--- src/rtl/rv32im_dmem_arb.sv ---
// Two-master round-robin arbiter for the single data-memory port (LSU = master 0, debug/DMA = master 1).
// Optional BUSY watchdog enabled by defining DMEM_ARB_TIMEOUT_EN.
module rv32im_dmem_arb #(
  parameter int API_ADDR_WIDTH = 32,
  parameter int API_DATA_WIDTH = 32,
  parameter int ARB_TIMEOUT    = 255
) (
  input  logic                        clk,
  input  logic                        rst,
  input  logic [1:0]                  m2arb_req_i,
  input  logic [1:0]                  m2arb_cmd_i,
  input  logic [5:0]                  m2arb_width_i,
  input  logic [2*API_ADDR_WIDTH-1:0] m2arb_addr_i,
  input  logic [2*API_DATA_WIDTH-1:0] m2arb_wdata_i,
  output logic [1:0]                  arb2m_req_ack_o,
  output logic [API_DATA_WIDTH-1:0]   arb2m_rdata_o,
  output logic [3:0]                  arb2m_resp_o,
  output logic                        arb2dmem_req_o,
  output logic                        arb2dmem_cmd_o,
  output logic [2:0]                  arb2dmem_width_o,
  output logic [API_ADDR_WIDTH-1:0]   arb2dmem_addr_o,
  output logic [API_DATA_WIDTH-1:0]   arb2dmem_wdata_o,
  input  logic                        dmem2arb_req_ack_i,
  input  logic [API_DATA_WIDTH-1:0]   dmem2arb_rdata_i,
  input  logic [1:0]                  dmem2arb_resp_i,
  output logic                        arb_busy_o,
  output logic                        arb_owner_o
);

  localparam logic [1:0] RESP_NOTRDY = 2'b00;
  localparam logic [1:0] RESP_RDY_OK = 2'b01;
  localparam logic [1:0] RESP_RDY_ER = 2'b10;

  if (ARB_TIMEOUT < 1 || ARB_TIMEOUT > 255) begin : g_bad_timeout
    $error("ARB_TIMEOUT must be within 1..255");
  end

  typedef enum logic {IDLE, BUSY} state_e;

  state_e state_q, state_d;
  logic   owner_q, owner_d;
  logic   last_grant_q, last_grant_d;
  logic   sel, any_req, resp_done;
  logic [1:0] resp_v;

`ifdef DMEM_ARB_TIMEOUT_EN
  localparam logic [7:0] TMO = 8'(ARB_TIMEOUT);
  logic [7:0] cnt_q, cnt_d;
`endif

  assign any_req = |m2arb_req_i;
  // Tie goes to whoever did not win last; otherwise the lone requester.
  assign sel     = (m2arb_req_i[0] & m2arb_req_i[1]) ? ~last_grant_q : m2arb_req_i[1];

  assign arb2dmem_cmd_o   = m2arb_cmd_i[sel];
  assign arb2dmem_width_o = sel ? m2arb_width_i[5:3] : m2arb_width_i[2:0];
  assign arb2dmem_addr_o  = sel ? m2arb_addr_i[2*API_ADDR_WIDTH-1:API_ADDR_WIDTH]
                                : m2arb_addr_i[API_ADDR_WIDTH-1:0];
  assign arb2dmem_wdata_o = sel ? m2arb_wdata_i[2*API_DATA_WIDTH-1:API_DATA_WIDTH]
                                : m2arb_wdata_i[API_DATA_WIDTH-1:0];
  assign arb2m_rdata_o    = dmem2arb_rdata_i;
  assign arb_busy_o       = (state_q == BUSY);
  assign arb_owner_o      = owner_q;

  always_comb begin
    state_d         = state_q;
    owner_d         = owner_q;
    last_grant_d    = last_grant_q;
    arb2dmem_req_o  = 1'b0;
    arb2m_req_ack_o = 2'b00;
    arb2m_resp_o    = {RESP_NOTRDY, RESP_NOTRDY};
    resp_v          = dmem2arb_resp_i;
    resp_done       = (dmem2arb_resp_i == RESP_RDY_OK) || (dmem2arb_resp_i == RESP_RDY_ER);
`ifdef DMEM_ARB_TIMEOUT_EN
    cnt_d           = 8'd0;
    if (state_q == BUSY && !resp_done && cnt_q == TMO) begin
      resp_v    = RESP_RDY_ER;
      resp_done = 1'b1;
    end
`endif
    case (state_q)
      IDLE: begin
        arb2dmem_req_o       = any_req;
        arb2m_req_ack_o[sel] = dmem2arb_req_ack_i & any_req;
        if (dmem2arb_req_ack_i && any_req) begin
          owner_d      = sel;
          last_grant_d = sel;
          state_d      = BUSY;
        end
      end
      BUSY: begin
        if (owner_q) arb2m_resp_o[3:2] = resp_v;
        else         arb2m_resp_o[1:0] = resp_v;
`ifdef DMEM_ARB_TIMEOUT_EN
        cnt_d = cnt_q + 8'd1;
`endif
        if (resp_done) state_d = IDLE;
      end
      default: state_d = IDLE;
    endcase
  end

  always_ff @(posedge clk or negedge rst) begin
    if (!rst) begin
      state_q      <= IDLE;
      owner_q      <= 1'b0;
      last_grant_q <= 1'b1;
    end else begin
      state_q      <= state_d;
      owner_q      <= owner_d;
      last_grant_q <= last_grant_d;
    end
  end

`ifdef DMEM_ARB_TIMEOUT_EN
  always_ff @(posedge clk or negedge rst) begin
    if (!rst) cnt_q <= 8'd0;
    else      cnt_q <= cnt_d;
  end
`endif

endmodule

--- config.mk ---
export PLATFORM = ihp-sg13g2
export DESIGN_NAME = rv32im_dmem_arb
export DESIGN_NICKNAME = d
export VERILOG_FILES = /design/src/rtl/rv32im_dmem_arb.sv
export SDC_FILE = /design/constraint.sdc
export NUM_CORES = 1
export LEC_CHECK = 0
export BUFFER_PORTS_ARGS = -buffer_cell sg13g2_buf_2
export CORE_MARGIN = 24
export CORE_UTILIZATION = 27
export DETAILED_ROUTE_END_ITERATION = 10
export PLACE_DENSITY = 0.83
export SLEW_MARGIN = 10
export SYNTH_ARGS = -nofsm -noshare
export SYNTH_HDL_FRONTEND = slang
export SYNTH_SLANG_ARGS = --single-unit
--- constraint.sdc ---
create_clock -name clk -period 1 [get_ports clk]
set_input_delay 0.1 -clock clk [delete_from_list [all_inputs] [get_ports clk]]
set_output_delay 0.1 -clock clk [all_outputs]
set_load 0.01 [all_outputs]
==> impl_metrics.tcl <==
set metrics [dict create \
    status "finished with violations" \
    violations "negative setup slack" \
    hold_class "input pin to asynchronous set/reset pin" \
    crit_buf_inv 4 \
    yosys_most_used_dff "dfrbpq_1" \
    core_area_mm2 0.00726 \
    cap_viol_max_count 0 \
    port_buffers 219 \
    taps 0 \
    cp_max_fo 6 \
    yosysMostFrequentCell "mux2_1" \
    finalCritPeriodShare 1.12 \
    initial_core_util 0.284 \
    path_depth 6 \
    drv_fanout 0 \
    synth_cell_types 17 \
    wl_per_cell_um 34.6 \
    cts_hold_buf 0 \
    drt-total-wl_um 11900 \
    io-pin-count 284 \
    drt_first_pass_iters 4 \
    numCtsBuffers 3 \
    rrSetupSlack_ps 370 \
    grtUsageTotal 0.0801 \
    drc 0 \
    drv_slew 0 \
    grt_overflow 0 \
    p_leak_nw 238 \
    die_h_um 135 \
    ir_drop_mv 9.46 \
    stdcell_area_mm2 0.00417 \
    dpl_cell_area_mm2 0.00383 \
    slowest_stage "dfrbpq_1" \
    fmax_ghz 0.893 \
    netlist_instances 134 \
    fin_skew_ps 0.0973 \
    diodes 0 \
    cts_sinks 3 \
    endpoint "arb2dmem_wdata_o[20]" \
    clockRootBuffer "buf_4" \
    cp.arrival_ps 1020 \
    synth_area_per_cell_um2 15.4 \
    cpMostUsedCell "buf_2" \
    ys_warn_count 1 \
    synth.largest_area_cell "mux2_1" \
    area_growth_syn_to_layout_pct 102 \
    worst_pin_slew_ps 125 \
    synth.yosys.seq_area_share 0.0712 \
    fin_setup_tns_ps -6500 \
    grt_pass1_vias 1798 \
    num_rows 22 \
    cts.htree.levels 1 \
    synth_commonest_cells "59 x mux2_1, 32 x buf_1, 9 x mux2_2, 6 x buf_8, 6 x nor2_1" \
    cellPowerDensity_mw_per_mm2 423 \
    startpoint_type "register" \
    worstSetupPathType "register to output pin" \
    routed-wl-metal3_um 6200 \
    reg2reg_depth 4 \
    antenna_found_initial 0 \
    synth-seq-cells 3 \
    setup_ws_ps -120 \
    top_layer "Metal4" \
    syn_nets 309 \
    synth_area_leaders "mux2_1 52%, buf_1 11%, mux2_2 8.7%, dfrbpq_1 7.1%, buf_8 6.9%" \
    setup_viol 68 \
    grt_pass1_wl_um 15300 \
    critPathTopFamily "buffers and inverters" \
    die-area_mm2 0.0183 \
    reg2reg_from "arb_busy_o" \
    hold_violations 0 \
    clk_latency_ps 150 \
    clk_path_buf_depth 2 \
    cts_tree "built" \
    fin_crit_ps 1120 \
    metal2Wirelength_um 5660 \
    wl_metal4_um 21 \
    rsz0062_at_grt "true" \
    layout.nets 519 \
    yosys.area.top_type_share 0.518 \
    die_w_um 135 \
    routabilityCongestion 0.640 \
    antenna_violating_nets_post_route 0 \
    hpwlAfterDp_um 10900 \
    drive_gt1_frac 0.735 \
    grt_max_degree 9 \
    crit_required_ps 900 \
    syn_area_mm2 0.00206 \
    cpPeakStageDelay_ps 170 \
    path_clk_slew_ps 30 \
    vias 1627 \
    r2r-end "arb_owner_o" \
    endpoint_kind "output pin" \
    critPathLaunch "last_grant_q" \
    slew_headroom 0.950 \
    drtIter0Drc 94 \
    num-fill-cells 405 \
    routed_via_density 4.74 \
    path_cells "o21ai_1 > buf_2 > buf_8 > buf_2 > mux2_1 > buf_2" \
]
[registers in the layout, indices dropped and copies added, names as in the netlist]
signal and cells:
arb_owner_o 1, arb_busy_o 1, last_grant_q 1
[cells by family after synthesis]
group                  Yosys count  synth area share
multiplexers                    68             0.605
AO/OA/AOI/OAI                    6            0.0264
buffers and inverters           42             0.231
AND/OR/NAND/NOR                 14            0.0589
flip-flops                       3            0.0712
XOR/XNOR                         1           0.00703
[worst min-delay path by stage]
stage	endpoint	slack, ps	cells after the start
final	last_grant_q	130	1
after global routing	last_grant_q	130	1
after CTS	last_grant_q	130	1
after detailed placement	arb2m_rdata_o[23]	200	0
after global placement	arb2m_rdata_o[23]	200	0
after floorplan	arb_busy_o	200	0
[timing repair]
item,CTS,global route
endpoints found under the hold margin,0,0
pin swaps,1,0
setup endpoints to repair,69,69
gates resized for setup,17,5
setup buffers,5,2
[per-stage QoR]
step           utilization  std cells  worst slack [ps]  total power, W  hold WS (ps)
6_report             0.574        343              -120         0.00176           130
2_1_floorplan            -        134               146        0.000950           197
5_1_grt              0.574        343              -222         0.00187           131
3_3_place_gp         0.528        332             -30.4         0.00143           200
3_5_place_dp         0.528        332             -47.1         0.00145           200
4_1_cts              0.565        341              -154         0.00174           129
[per-layer routing]
| layer | GRT usage | vias to the layer above |
|---|---|---|
| Metal5 | 0 | - |
| Metal4 | 0 | 0 |
| Metal3 | 0.146 | 8 |
| Metal2 | 0.177 | 760 |
| Metal1 | - | 859 |
[cell usage in the layout, fill, tap and decap left out]
cell,Yosys,final
xnor2_1,1,1
nor2b_1,1,1
buf_8,6,13
buf_1,32,6
o21ai_1,4,4
nand3b_1,1,1
buf_4,0,5
inv_1,1,2
nor2_1,6,6
nand2b_1,1,1
inv_2,1,1
a21oi_1,2,2
dfrbpq_1,3,3
and3_1,2,2
nand2_1,3,3
mux2_2,9,9
buf_2,0,221
mux2_1,59,59
buf_16,2,3
[report_power, final]
group	internal (W)	total, W	switching, W
Combinational	0.000877	0.00138	0.000502
Sequential	0.000212	0.000230	0.0000183
Clock	0.000112	0.000154	0.0000424
[final cells by class]
class | instances | area (um2) | area share
clock buffers | 3 | 43.5 | 0.0104
clock inverters | 1 | 5.44 | 0.00131
inverters | 2 | 12.7 | 0.00305
multi-input cells | 89 | 1440 | 0.346
flip-flops and latches | 3 | 147 | 0.0352
repair buffers | 245 | 2520 | 0.604
Power figures use the tool's default switching activity.
